**config.mk**
```make
export PLATFORM = ihp-sg13g2
export DESIGN_NAME = seven_seg_scanner_flat
export DESIGN_NICKNAME = d
export VERILOG_FILES = /design/src/rtl/seven_seg_scanner_if.sv /design/src/rtl/seven_seg_scanner.sv /design/src/flat_wrapper.sv
export SDC_FILE = /design/constraint.sdc
export NUM_CORES = 1
export LEC_CHECK = 0
export ABC_CLOCK_PERIOD_IN_PS = 1300
export BUFFER_PORTS_ARGS = -buffer_cell sg13g2_buf_2
export CAP_MARGIN = 20
export CORE_MARGIN = 20
export CORE_UTILIZATION = 39
export DETAILED_ROUTE_END_ITERATION = 7
export SLEW_MARGIN = 20
export SYNTH_ARGS = -nofsm -noshare
export SYNTH_HDL_FRONTEND = slang
export SYNTH_SLANG_ARGS = --single-unit
```
**constraint.sdc**
```tcl
create_clock -name MCLK -period 1.3 [get_ports MCLK]
set_input_delay 0.26 -clock MCLK [delete_from_list [all_inputs] [get_ports MCLK]]
set_output_delay 0.26 -clock MCLK [all_outputs]
set_load 0.1 [all_outputs]
```
**src/rtl/seven_seg_scanner_if.sv**
```systemverilog
// Display bundle for seven_seg_scanner: BCD digits and per-digit controls in,
// multiplexed common-anode drive out.
//   master: produces digits/masks, observes display drive (clock core / testbench)
//   slave : consumes digits/masks, produces display drive (scanner)
interface seven_seg_scanner_if;
  logic [3:0] digit0;        // rightmost digit
  logic [3:0] digit1;
  logic [3:0] digit2;
  logic [3:0] digit3;        // leftmost digit
  logic [3:0] dp_mask;       // bit k -> decimal point on digit k
  logic [3:0] blink_mask;    // bit k -> digit k blinks
  logic       blank_leading; // suppress leading zeros on digits 3..1
  logic [6:0] seg;           // {g,f,e,d,c,b,a}, active-low
  logic       dp;            // decimal point, active-low
  logic [3:0] an;            // anode select, active-low
  logic       frame_tick;    // one-cycle pulse per full scan frame

  modport master (
    output digit0, digit1, digit2, digit3, dp_mask, blink_mask, blank_leading,
    input  seg, dp, an, frame_tick
  );

  modport slave (
    input  digit0, digit1, digit2, digit3, dp_mask, blink_mask, blank_leading,
    output seg, dp, an, frame_tick
  );
endinterface

```
**src/rtl/seven_seg_scanner.sv**
```systemverilog
// Time-multiplexed driver for a 4-digit common-anode 7-segment display.
// Each digit owns a SCAN_DIV-cycle slot; the first BLANK_GAP cycles of a slot keep all
// anodes off to avoid ghosting. Digit value, decimal point, leading-zero blank and blink
// state are captured once at slot start. All state moves on the falling edge of MCLK.
// Ports:
//   MCLK        - master clock (falling-edge active)
//   resetSignal - asynchronous active-low reset
//   disp        - display bundle (slave side): digits/masks in, seg/dp/an/frame_tick out
module seven_seg_scanner #(
  parameter int unsigned SCAN_DIV   = 50000,
  parameter int unsigned BLANK_GAP  = 500,
  parameter int unsigned BLINK_HALF = 32
) (
  input  logic                MCLK,
  input  logic                resetSignal,
  seven_seg_scanner_if.slave  disp
);

  localparam int unsigned PW = $clog2(SCAN_DIV);
  localparam int unsigned FW = $clog2(BLINK_HALF) + 1;
  localparam logic [PW-1:0] PRESC_LAST = PW'(SCAN_DIV - 1);
  localparam logic [FW-1:0] FRAME_LAST = FW'(BLINK_HALF - 1);

  // Scan state
  logic [PW-1:0] prescaler;
  logic [1:0]    slot;
  logic [FW-1:0] frameCnt;
  logic          blinkPhase;

  // Values captured at slot start
  logic [3:0]    digitLat;
  logic          dpLat;
  logic          darkLat;

  // Registered display drive
  logic [6:0]    segQ;
  logic          dpQ;
  logic [3:0]    anQ;
  logic          frameTickQ;

  // Next-state helpers
  logic          prescWrap;
  logic          frameEnd;
  logic          frameWrap;
  logic [1:0]    slotNext;
  logic          blinkPhaseNext;
  logic [3:0]    digitSel;
  logic          dpSel;
  logic          blankSel;
  logic          blinkSel;
  logic          inGap;

  // Active-high segment pattern; invalid BCD shows a dash
  function automatic logic [6:0] decode(input logic [3:0] d);
    logic [6:0] s;
    case (d)
      4'd0:    s = 7'h3F;
      4'd1:    s = 7'h06;
      4'd2:    s = 7'h5B;
      4'd3:    s = 7'h4F;
      4'd4:    s = 7'h66;
      4'd5:    s = 7'h6D;
      4'd6:    s = 7'h7D;
      4'd7:    s = 7'h07;
      4'd8:    s = 7'h7F;
      4'd9:    s = 7'h6F;
      default: s = 7'h40;
    endcase
    return s;
  endfunction

  // Slot sequencing, blink phase and the capture values for the slot about to start
  always_comb begin
    prescWrap      = (prescaler == PRESC_LAST);
    frameEnd       = prescWrap && (slot == 2'd3);
    frameWrap      = frameEnd && (frameCnt == FRAME_LAST);
    slotNext       = prescWrap ? slot + 2'd1 : slot;
    // Capture for slot0 happens on the same edge the phase may toggle, so use the new phase
    blinkPhaseNext = frameWrap ? ~blinkPhase : blinkPhase;
    inGap          = (32'(prescaler) < BLANK_GAP);

    digitSel = disp.digit0;
    blankSel = 1'b0;
    case (slotNext)
      2'd3: begin
        digitSel = disp.digit3;
        blankSel = disp.blank_leading && (disp.digit3 == 4'd0);
      end
      2'd2: begin
        digitSel = disp.digit2;
        blankSel = disp.blank_leading && (disp.digit3 == 4'd0) && (disp.digit2 == 4'd0);
      end
      2'd1: begin
        digitSel = disp.digit1;
        blankSel = disp.blank_leading && (disp.digit3 == 4'd0) && (disp.digit2 == 4'd0)
                   && (disp.digit1 == 4'd0);
      end
      default: begin
        digitSel = disp.digit0;
        blankSel = 1'b0;
      end
    endcase

    dpSel    = disp.dp_mask[slotNext];
    blinkSel = disp.blink_mask[slotNext] && blinkPhaseNext;
  end

  // State and output registers; outputs reflect the state held before this edge
  always_ff @(negedge MCLK or negedge resetSignal) begin
    if (!resetSignal) begin
      prescaler  <= '0;
      slot       <= 2'd0;
      frameCnt   <= '0;
      blinkPhase <= 1'b0;
      digitLat   <= 4'd0;
      dpLat      <= 1'b0;
      darkLat    <= 1'b0;
      segQ       <= 7'h7F;
      dpQ        <= 1'b1;
      anQ        <= 4'hF;
      frameTickQ <= 1'b0;
    end else begin
      prescaler  <= prescWrap ? '0 : prescaler + PW'(1);
      slot       <= slotNext;
      blinkPhase <= blinkPhaseNext;
      frameTickQ <= frameEnd;

      if (frameEnd) begin
        frameCnt <= frameWrap ? '0 : frameCnt + FW'(1);
      end

      if (prescWrap) begin
        digitLat <= digitSel;
        dpLat    <= dpSel;
        darkLat  <= blankSel || blinkSel;
      end

      // A dark digit (blanked or blinked off) keeps anode, segments and dp all off
      if (inGap || darkLat) begin
        anQ  <= 4'hF;
        segQ <= 7'h7F;
        dpQ  <= 1'b1;
      end else begin
        anQ  <= ~(4'b0001 << slot);
        segQ <= ~decode(digitLat);
        dpQ  <= ~dpLat;
      end
    end
  end

  assign disp.seg        = segQ;
  assign disp.dp         = dpQ;
  assign disp.an         = anQ;
  assign disp.frame_tick = frameTickQ;

endmodule

```
**src/flat_wrapper.sv**
```systemverilog
// flat-port wrapper written by rule: the top's interface ports become plain ports
module seven_seg_scanner_flat 
#(
  parameter int unsigned SCAN_DIV   = 50000,
  parameter int unsigned BLANK_GAP  = 500,
  parameter int unsigned BLINK_HALF = 32
)
  (MCLK, resetSignal, disp_digit0, disp_digit1, disp_digit2, disp_digit3, disp_dp_mask, disp_blink_mask, disp_blank_leading, disp_seg, disp_dp, disp_an, disp_frame_tick);
  seven_seg_scanner_if disp_i ();
  input  logic MCLK;
  input  logic resetSignal;
  input wire logic [$bits(disp_i.digit0)-1:0] disp_digit0;
  input wire logic [$bits(disp_i.digit1)-1:0] disp_digit1;
  input wire logic [$bits(disp_i.digit2)-1:0] disp_digit2;
  input wire logic [$bits(disp_i.digit3)-1:0] disp_digit3;
  input wire logic [$bits(disp_i.dp_mask)-1:0] disp_dp_mask;
  input wire logic [$bits(disp_i.blink_mask)-1:0] disp_blink_mask;
  input wire logic [$bits(disp_i.blank_leading)-1:0] disp_blank_leading;
  output wire logic [$bits(disp_i.seg)-1:0] disp_seg;
  output wire logic [$bits(disp_i.dp)-1:0] disp_dp;
  output wire logic [$bits(disp_i.an)-1:0] disp_an;
  output wire logic [$bits(disp_i.frame_tick)-1:0] disp_frame_tick;
  assign disp_i.digit0 = disp_digit0;
  assign disp_i.digit1 = disp_digit1;
  assign disp_i.digit2 = disp_digit2;
  assign disp_i.digit3 = disp_digit3;
  assign disp_i.dp_mask = disp_dp_mask;
  assign disp_i.blink_mask = disp_blink_mask;
  assign disp_i.blank_leading = disp_blank_leading;
  assign disp_seg = disp_i.seg;
  assign disp_dp = disp_i.dp;
  assign disp_an = disp_i.an;
  assign disp_frame_tick = disp_i.frame_tick;
  seven_seg_scanner #(.SCAN_DIV(SCAN_DIV), .BLANK_GAP(BLANK_GAP), .BLINK_HALF(BLINK_HALF)) u_core (.MCLK(MCLK), .resetSignal(resetSignal), .disp(disp_i));
endmodule
```
==> results.py, run 1 <==
metrics = {
    "floorplanning": {
        "tapCellCount": 0,
        "fp.dieArea_um2": 19490,
        "ios": 40,
        "initial_utilization_pct": 41.22,
        "core_um2": 9390,
        "fp-row-count": 25,
        "die_w_um": 139.6,
        "dieHeight_um": 139.6,
    },
    "synth": {
        "syn_avg_cell_area_um2": 18.61,
        "ys.flop_type": "dfrbpq_1",
        "synth-seq-cells": 44,
        "synth.distinct_cells": 28,
        "synth_top_area_share_pct": 55.70,
        "synthXorXnorAreaFrac_pct": 7.876,
        "synth_top_cell_by_area": "dfrbpq_1",
        "ys_seq_area_share_pct": 55.70,
        "synthTopCellsByCount": "dfrbpq_1 (44), inv_1 (26), nor2_1 (19)",
        "synth_comb_area_leader": "simple AND/OR/NAND/NOR gates",
        "yosys_warnings": 1,
        "synth_compound_area_share_pct": 6.093,
        "syn_nets": 235,
        "yosysMostFrequentCell": "dfrbpq_1",
        "ys_top_cells_by_area": "dfrbpq_1 (56%), mux4_1 (5.9%), xnor2_1 (5.6%)",
        "mappedNetlistArea_um2": 3870,
        "postSynthCellCount": 208,
        "synthSimpleGateAreaFrac_pct": 18.10,
        "synthMuxAreaShare_pct": 6.845,
    },
    "sta": {
        "slew_violations": 0,
        "finalHoldViolations": 0,
        "tightest_slew_ns": 0.2135,
        "drv_fanout": 0,
        "worst_slack_ns": -0.1585,
        "slew_headroom_pct": 91.48,
        "fin_skew_ns": 0.007644,
        "whs_ns": 0.2643,
        "final-setup-viol-count": 14,
        "grt_setup_unrepaired": "yes",
    },
    "route": {
        "first_pass_iters": 4,
        "drc_errors": 0,
        "ant_nets": 0,
        "drtIter0Drc": 96,
        "wl_per_cell_um": 20.56,
        "viasPerCell": 5.036,
        "wl_um": 6848,
        "dr_total_vias": 1677,
    },
    "layout": {
        "fillers": 507,
        "multiInputGateArea_um2": 1535,
        "utilization_pct": 58.63,
        "areaGrowthSynthToFinish_pct": 42.24,
        "antenna_cells": 0,
        "drive_gt1_share_pct": 22.52,
        "final_net_count": 358,
        "seq_area_um2": 2157,
    },
    "clocking": {
        "clk_pin_slew_ns": 0.03,
        "clkLatencyLatePin_ns": 0.22,
        "ctsRootBufferMaster": "buf_4",
        "h-tree-depth": 3,
        "clockBufferDepth": 2,
        "cts_inserted_buffers": 9,
        "tritoncts": "done",
        "clock_sinks": 44,
    },
    "setup_path": {
        "reg2regPathDepth": 5,
        "cp-end-kind": "primary output",
        "setup.worst_path.end": "disp_an[2]",
        "crit_required_ns": 1.04,
        "r2r_start": "u_core.prescaler[12]",
        "critPathLaunch": "u_core.disp.an[2]",
        "r2r_end": "u_core.frameCnt[4]",
        "r2r_setup_slack_ns": 0.10,
        "start_kind": "register",
        "crit_arrival_ns": 1.20,
        "crit_fanout": 1,
        "critical_path_class": "reg2out",
    },
    "global_routing": {
        "grt.total_usage_pct": 4.892,
        "gr-usage-metal3_pct": 7.223,
        "busiest_layer": "Metal2",
        "grt_overflow": 0,
        "use_metal4_pct": 0,
        "antenna_found_initial": 0,
        "grt_pass1_wl_um": 10660,
        "grt_max_degree": 9,
        "grt_pass1_vias": 1736,
        "metal2_usage_pct": 13.09,
    },
    "status": {
        "violations": "setup timing",
        "outcome": "finished, violations left",
    },
    "power": {
        "power_leakage_uw": 0.2792,
        "p_per_area_nw_per_um2": 497.9,
        "max-vdd-ir-drop_mv": 6.604,
    },
    "place": {
        "gp_congestion": 0.4880,
        "dp_hpwl_um": 5197,
        "numPortBuffers": 39,
    },
    "min_path": {
        "hold_class": "reg2reg",
    },
    "job": {
        "maxCapViolCount": 0,
    },
}
[report_power, final]
group	switching, µW	internal [µW]
logic	35.5	53.8
registers	0	1800
clock network	482	369
[flip-flops by register name, indices dropped and copies added (netlist names)]
signal                  flops
u_core.darkLat              1
u_core.digitLat             4
u_core.blinkPhase           1
u_core.disp.dp              1
u_core.slot                 2
u_core.prescaler           16
u_core.disp.seg             7
u_core.dpLat                1
u_core.disp.frame_tick      1
u_core.frameCnt             6
u_core.disp.an              4
[worst max-delay path, cell delays in order (launching register included)]
cell      delay, ns
dfrbpq_1       0.18
inv_2          0.05
buf_16         0.09
[layer usage]
layer   wire (µm)  share of wire (%)  vias up
Metal3       2589                 38       14
Metal4         39               0.57        0
Metal1          -                  -      986
Metal2       4218                 62      677
Metal5          0                  0        -
[cells in the final DEF (no fill, tap or decap), types with 7 or more instances in the layout]
master    count
buf_8         7
buf_2        27
nand2_1      13
inv_2        12
o21ai_1      11
nor2_1       19
a21oi_1       7
buf_1        30
buf_16       14
inv_1        61
xnor2_1      15
dfrbpq_1     43
nand3_1       7
buf_4         9
[what timing repair did]
action | in CTS | in global routing
setup buffers | 0 | 1
pin swaps | 0 | 2
setup endpoints to repair | 14 | 16
gates resized for setup | 4 | 1
hold buffers | 0 | 0
[kinds of logic (layout without fill, tap and decap cells)]
family / Yosys count / count (layout)
and+or+nand+nor: 76 / 76
DFF: 44 / 44
buffers and inverters: 35 / 160
AOI/OAI and AO/OA: 24 / 24
xor gates and xnor gates: 21 / 21
muxes: 8 / 8
[worst min path at each step]
stage / startpoint / end / slack [ns] / depth (start not counted)
after floorplan: u_core.frameCnt[5] / u_core.frameCnt[5] / 0.25 / 2
after global placement: u_core.frameCnt[5] / u_core.frameCnt[5] / 0.25 / 2
after detailed placement: u_core.frameCnt[5] / u_core.frameCnt[5] / 0.26 / 2
after CTS: u_core.frameCnt[5] / u_core.frameCnt[5] / 0.26 / 2
after global routing: u_core.frameCnt[5] / u_core.frameCnt[5] / 0.28 / 2
final: u_core.frameCnt[5] / u_core.frameCnt[5] / 0.26 / 2
[per-stage QoR]
| stage | TNS, ns | power [µW] | setup WS [ns] | cells | cell area (µm²) |
|---|---|---|---|---|---|
| after detailed placement | -1.464 | 2043 | -0.2946 | 276 | 5042 |
| after global routing | -2.386 | 2871 | -0.2025 | 333 | 5505 |
| after global placement | -1.251 | 2041 | -0.2605 | 276 | 5042 |
| after floorplan | -0.1473 | 1971 | -0.1366 | 208 | 3905 |
| after CTS | -2.031 | 2750 | -0.1765 | 332 | 5487 |
| final | -1.856 | 2741 | -0.1585 | 333 | 5505 |
[area by class of cell]
| type | instances | area share (%) |
|---|---|---|
| sequential | 44 | 39.19 |
| clock buffer | 9 | 2.373 |
| inverter | 25 | 2.868 |
| multi-input combinational | 129 | 27.88 |
| timing repair buffer | 78 | 22.94 |
| clock inverter | 48 | 4.746 |
Power figures use the tool's default switching activity.
==> run 2, diff against run 1 <==
- ABC_AREA: not set -> 1
==> run 2 against run 1 <==
The run still ends with setup timing unresolved. Sequential cell count did not move. Synthesized cell count grew 20%. Hold slack gained 0.019 ns. Via count rose by 32%. Power rose by 0.65%. Register-to-register slack got worse by 0.16 ns. Die area increased by 1.1%. Global-route usage rose by 1.3 points. Clock power is 0.9% higher. Largest power group unchanged.
==> results.py, run 2 <==
metrics = {
    "status": {
        "outcome": "finished, violations left",
        "violations": "setup timing",
    },
    "sta": {
        "fin_skew_ns": 0.01663,
        "drv_fanout": 0,
        "finalHoldViolations": 0,
        "tightest_slew_ns": 0.1671,
        "final-setup-viol-count": 21,
        "slew_violations": 0,
        "slew_headroom_pct": 93.34,
        "grt_setup_unrepaired": "yes",
        "worst_slack_ns": -0.1472,
    },
    "job": {
        "maxCapViolCount": 0,
    },
    "floorplanning": {
        "ios": 40,
        "fp.dieArea_um2": 19710,
        "die_w_um": 140.4,
        "core_um2": 9435,
        "fp-row-count": 25,
        "dieHeight_um": 140.4,
        "tapCellCount": 0,
        "initial_utilization_pct": 41.67,
    },
    "setup_path": {
        "cp-end-kind": "primary output",
        "crit_required_ns": 1.04,
        "start_kind": "register",
        "critical_path_class": "reg2out",
        "crit_arrival_ns": 1.19,
        "critical_path.slowest_cell": "dfrbpq_1",
        "path_cells": "inv_2, buf_16",
        "crit_fanout": 1,
        "cp_slowest_stage_delay_ns": 0.18,
        "cp_num_buf_inv": 2,
        "crit_family": "flip-flops",
    },
    "layout": {
        "antenna_cells": 0,
        "fillers": 517,
        "final_net_count": 452,
        "final_cell_mix": "inv_1 (74), buf_1 (69), buf_2 (34)",
        "seq_area_um2": 2175,
        "final_common_cell": "inv_1",
        "multiInputGateArea_um2": 1631,
        "stdcell_area_um2": 6022,
        "largest_register_ffs": 16,
        "drive_gt1_share_pct": 30.21,
        "areaGrowthSynthToFinish_pct": 53.16,
        "regMostFlops": "u_core.prescaler",
    },
    "power": {
        "power_leakage_uw": 0.2499,
        "max-vdd-ir-drop_mv": 5.895,
        "p_per_area_nw_per_um2": 458.1,
        "power_uw": 2759,
    },
    "synth": {
        "postSynthCellCount": 249,
        "mappedNetlistArea_um2": 3932,
        "synth_top_cell_by_area": "dfrbpq_1",
        "synthXorXnorAreaFrac_pct": 4.800,
        "syn_avg_cell_area_um2": 15.79,
        "syn_nets": 276,
        "synthTopCellsByCount": "dfrbpq_1 (44), inv_1 (42), nand2_1 (35)",
        "synth_comb_area_leader": "simple AND/OR/NAND/NOR gates",
        "synthMuxAreaShare_pct": 0,
        "yosys_warnings": 1,
        "synthSimpleGateAreaFrac_pct": 24.28,
        "yosysMostFrequentCell": "dfrbpq_1",
        "ys_seq_area_share_pct": 54.83,
        "synth.distinct_cells": 23,
        "synth-seq-cells": 44,
        "synth_top_area_share_pct": 54.83,
        "ys_top_cells_by_area": "dfrbpq_1 (55%), nand2_1 (6.5%), inv_1 (5.8%)",
        "ys.flop_type": "dfrbpq_1",
        "synth_compound_area_share_pct": 9.913,
    },
    "global_routing": {
        "gr-usage-metal3_pct": 9.455,
        "metal2_usage_pct": 16.33,
        "grt_pass1_vias": 2183,
        "grt.total_usage_pct": 6.231,
        "grt_pass1_wl_um": 13670,
        "grt_max_degree": 9,
        "use_metal4_pct": 0,
        "busiest_layer": "Metal2",
        "grt_overflow": 0,
        "antenna_found_initial": 0,
    },
    "clocking": {
        "ctsRootBufferMaster": "buf_4",
        "tritoncts": "done",
        "clock_sinks": 44,
        "ctsHoldBuffers": 0,
        "clockBufferDepth": 2,
        "clkLatencyLatePin_ns": 0.23,
        "cts_inserted_buffers": 9,
        "h-tree-depth": 3,
        "clk_pin_slew_ns": 0.03,
    },
    "route": {
        "drc_errors": 0,
        "viasPerCell": 5.185,
        "first_pass_iters": 4,
        "wl_per_cell_um": 20.66,
        "wl_um": 8823,
        "ant_nets": 0,
        "dr_total_vias": 2214,
        "drtIter0Drc": 139,
    },
    "place": {
        "pre_cts_slack_ns": -0.3540,
        "gp_congestion": 0.4953,
        "numPortBuffers": 39,
        "dp_hpwl_um": 6495,
        "dpl_cell_area_um2": 5313,
    },
    "min_path": {
        "hold_class": "reg2reg",
    },
}
[run 2: cell count changes after synthesis, sizes merged, moves of 8 or more]
cell | before | now
a21oi | 7 | 18
a22oi | 2 | 10
buf | 9 | 1
inv | 26 | 43
nand2 | 13 | 42
nor2 | 19 | 27
nor2b | 2 | 11
xnor2 | 15 | 7
[run 2: path summary, 6_finish.rpt]
| path | start | to | slack, ns | cells past startpoint |
|---|---|---|---|---|
| worst max-delay path | u_core.disp.seg[0] | disp_seg[0] | -0.15 | 2 |
| worst min-delay path | u_core.dpLat | u_core.disp.dp | 0.28 | 2 |
| worst max register to register | u_core.prescaler[6] | u_core.darkLat | -0.06 | 13 |
| worst min register to register | u_core.dpLat | u_core.disp.dp | 0.28 | 2 |
| max in group asynchronous | resetSignal | u_core.disp.seg[1] | 0.16 | 2 |
| min in group asynchronous | resetSignal | u_core.dpLat | 0.93 | 1 |
[run 2: cell type report]
type                       instances  share of cell area [%]
clock buffer                       9                   2.169
clock inverter                    48                   4.339
inverter                          42                   4.399
multi-input combinational        161                   27.09
sequential                        44                   36.13
timing repair buffer             123                   25.88
[run 2: power by group]
part | switching, µW | internal [µW]
clock network | 490 | 370
logic | 36.3 | 42.3
registers | 0 | 1820
total | 526 | 2230
[run 2: worst min-delay path: stages (launching register included)]
cell,delay [ns]
dfrbpq_1,0.16
inv_1,0.04
nor2_1,0.04
[run 2: kinds of logic after synthesis]
group                  after synthesis
flip-flops                          44
AND/OR/NAND/NOR                    110
AO/OA/AOI/OAI                       38
buffers and inverters               44
XOR/XNOR                            13
[run 2: through the flow]
stage                     utilization (%)  setup TNS, ns  hold slack (ns)  cells
after floorplan                         -        -0.2067           0.2492    249
after global placement              56.31         -2.506           0.2595    356
after detailed placement            56.31         -2.858           0.2721    356
after CTS                           62.87         -2.214           0.2847    428
after global routing                63.83         -3.841           0.2957    427
final                               63.83         -2.153           0.2829    427
[run 2: repair_timing]
item	4_1_cts	5_1_grt
gates resized for setup	19	32
cloned	0	0
endpoints found under the setup margin	24	39
pin swaps	8	22
endpoints found under the hold margin	0	0
setup buffers	16	7
[run 2: layer usage]
layer	wire [µm]	share of wire, %
Metal2	5062	57
Metal3	3507	40
Metal4	252	2.9
Metal5	0	0
==> run 3, diff against run 2 <==
==> constraint.sdc (replaced) <==
create_clock -name MCLK -period 1.3 [get_ports MCLK]
set_input_delay 0.065 -clock MCLK [delete_from_list [all_inputs] [get_ports MCLK]]
set_output_delay 0.065 -clock MCLK [all_outputs]
set_load 0.1 [all_outputs]
==> run 3 against run 2 <==
Cell count is 1.4% higher. Largest power group unchanged. Highest routed layer unchanged. Critical endpoint is now u_core.darkLat. Non-clock buffer count grew 6. The flow still finishes with violations (setup timing). Critical path depth up 13. Largest cell class unchanged.
==> results.py, run 3 (synthesis gave the netlist of run 2 again) <==
metrics = {
    "status": {
        "outcome": "finished, violations left",
        "violations": "setup timing",
    },
    "power": {
        "p_comb_share_pct": 2.9,
        "power_uw": 2756,
        "pwr-share-seq_pct": 66.0,
        "p_int_uw": 2234,
        "p_per_area_nw_per_um2": 475.8,
        "max-vdd-ir-drop_mv": 5.220,
        "pwr-share-clk_pct": 31.1,
        "p_switching_uw": 521.5,
        "swShare_pct": 18.92,
        "power_leakage_uw": 0.2635,
    },
    "clocking": {
        "clk_pin_slew_ns": 0.03,
        "cts_inserted_buffers": 9,
        "clkLatencyLatePin_ns": 0.22,
        "clock_sinks": 44,
        "h-tree-depth": 3,
        "clockBufferDepth": 2,
        "tritoncts": "done",
        "ctsRootBufferMaster": "buf_4",
    },
    "setup_path": {
        "critical_path.slowest_cell": "dfrbpq_2",
        "critical_path_class": "reg2reg",
        "cp_num_buf_inv": 1,
        "cp-end-kind": "register",
        "crit_required_ns": 2.06,
        "crit_fanout": 6,
        "path_cells": "nand2_2, nor2_2, nand2_2, nor2_2, nand2_2, nand2_2, nand2_2, buf_2, nor3_2, a21oi_1, nand2_1, nand2_1, nand2_1, nand2_1, nand2_1",
        "crit_family": "simple AND/OR/NAND/NOR gates",
        "crit_arrival_ns": 2.08,
        "start_kind": "register",
        "cp_slowest_stage_delay_ns": 0.19,
    },
    "floorplanning": {
        "initial_utilization_pct": 41.67,
        "ios": 40,
        "tapCellCount": 0,
        "die_w_um": 140.4,
        "fp.dieArea_um2": 19710,
        "fp-row-count": 25,
        "dieHeight_um": 140.4,
        "core_um2": 9435,
    },
    "sta": {
        "tightest_slew_ns": 0.1752,
        "fmax_mhz": 756.5,
        "worst_slack_ns": -0.02192,
        "grt_setup_unrepaired": "yes",
        "slew_headroom_pct": 93.01,
        "post-route-min-period_ns": 1.322,
        "finalHoldViolations": 0,
        "whs_ns": 0.2712,
        "drv_fanout": 0,
        "fin_skew_ns": 0.01094,
        "slew_violations": 0,
        "final-setup-viol-count": 2,
        "setup_tns_ns": -0.02687,
        "period_share_pct": 101.7,
    },
    "layout": {
        "stdcell_area_um2": 5792,
        "fillers": 500,
        "drive_gt1_share_pct": 27.71,
        "regMostFlops": "u_core.prescaler",
        "final_common_cell": "inv_1",
        "areaGrowthSynthToFinish_pct": 47.30,
        "antenna_cells": 0,
        "utilization_pct": 61.38,
        "final_net_count": 458,
        "largest_register_ffs": 16,
        "final_cell_mix": "inv_1 (78), buf_1 (77), dfrbpq_1 (35)",
    },
    "global_routing": {
        "grt_overflow": 0,
        "antenna_found_initial": 0,
        "grt_pass1_vias": 2184,
        "grt.total_usage_pct": 5.549,
        "grt_max_degree": 9,
        "grt_pass1_wl_um": 12600,
    },
    "route": {
        "wl_per_cell_um": 18.28,
        "ant_nets": 0,
        "wl_um": 7915,
        "first_pass_iters": 4,
        "viasPerCell": 4.972,
        "drc_errors": 0,
        "dr_total_vias": 2153,
        "drtIter0Drc": 116,
    },
    "place": {
        "numPortBuffers": 39,
        "dpl_cell_area_um2": 4884,
        "dp_hpwl_um": 5821,
        "gp_congestion": 0.5065,
    },
    "min_path": {
        "hold_class": "reg2reg",
    },
    "job": {
        "maxCapViolCount": 0,
    },
}
run 3: changes by cell type in the layout (fill, tap and decap cells not counted), sizes merged:
| cell | change |
|---|---|
| buf | +6 |
run 3: stage by stage:
stage	std cells	worst slack (ns)
finish	433	-0.02192
global route	433	-0.1404
CTS	421	-0.003007
detailed placement	355	-0.1736
global placement	355	-0.1436
floorplan	249	-0.01166
run 3: worst paths after layout:
kind / startpoint / end / slack (ns) / cells past startpoint
max reg2reg: u_core.prescaler[0] / u_core.darkLat / -0.02 / 15
min reg2reg: u_core.frameCnt[5] / u_core.frameCnt[5] / 0.27 / 2
min in group asynchronous: resetSignal / u_core.disp.frame_tick / 0.71 / 1
max in group asynchronous: resetSignal / u_core.disp.an[0] / 0.35 / 3
min: u_core.frameCnt[5] / u_core.frameCnt[5] / 0.27 / 2
max: u_core.prescaler[0] / u_core.darkLat / -0.02 / 15
run 3: final cells by class:
class,instances,area [µm²],share of cell area (%)
multi-input combinational,161,1635,28.23
sequential,44,2172,37.50
clock inverter,48,261.3,4.511
clock buffer,9,130.6,2.256
timing repair buffer,129,1343,23.18
inverter,42,250.4,4.323
run 3: power by group through the flow:
stage | registers (µW) | logic (µW) | clock network (µW)
finish | 1820 | 80.1 | 856
global route | 1820 | 86.9 | 971
CTS | 1820 | 80.5 | 866
detailed placement | 1830 | 80.2 | 147
global placement | 1830 | 79.0 | 147
floorplan | 1830 | 6.38 | 147
run 3: what timing repair did:
action,in CTS,in global routing
hold buffers,0,0
pin swaps,8,22
setup buffers,10,12
resized for setup,34,41
endpoints found under the setup margin,24,35
run 3: per-layer routing:
layer / vias to the layer above / GRT usage (%) / wire (µm)
Metal5: - / 0 / 0
Metal3: 55 / 8.611 / 3209
Metal4: 0 / 0 / 313
Metal2: 886 / 14.29 / 4392
Metal1: 1212 / - / -
run 3: tightest hold or removal path: stages, from the launching register on:
cell	delay, ns
dfrbpq_1	0.16
inv_1	0.04
a21oi_1	0.03
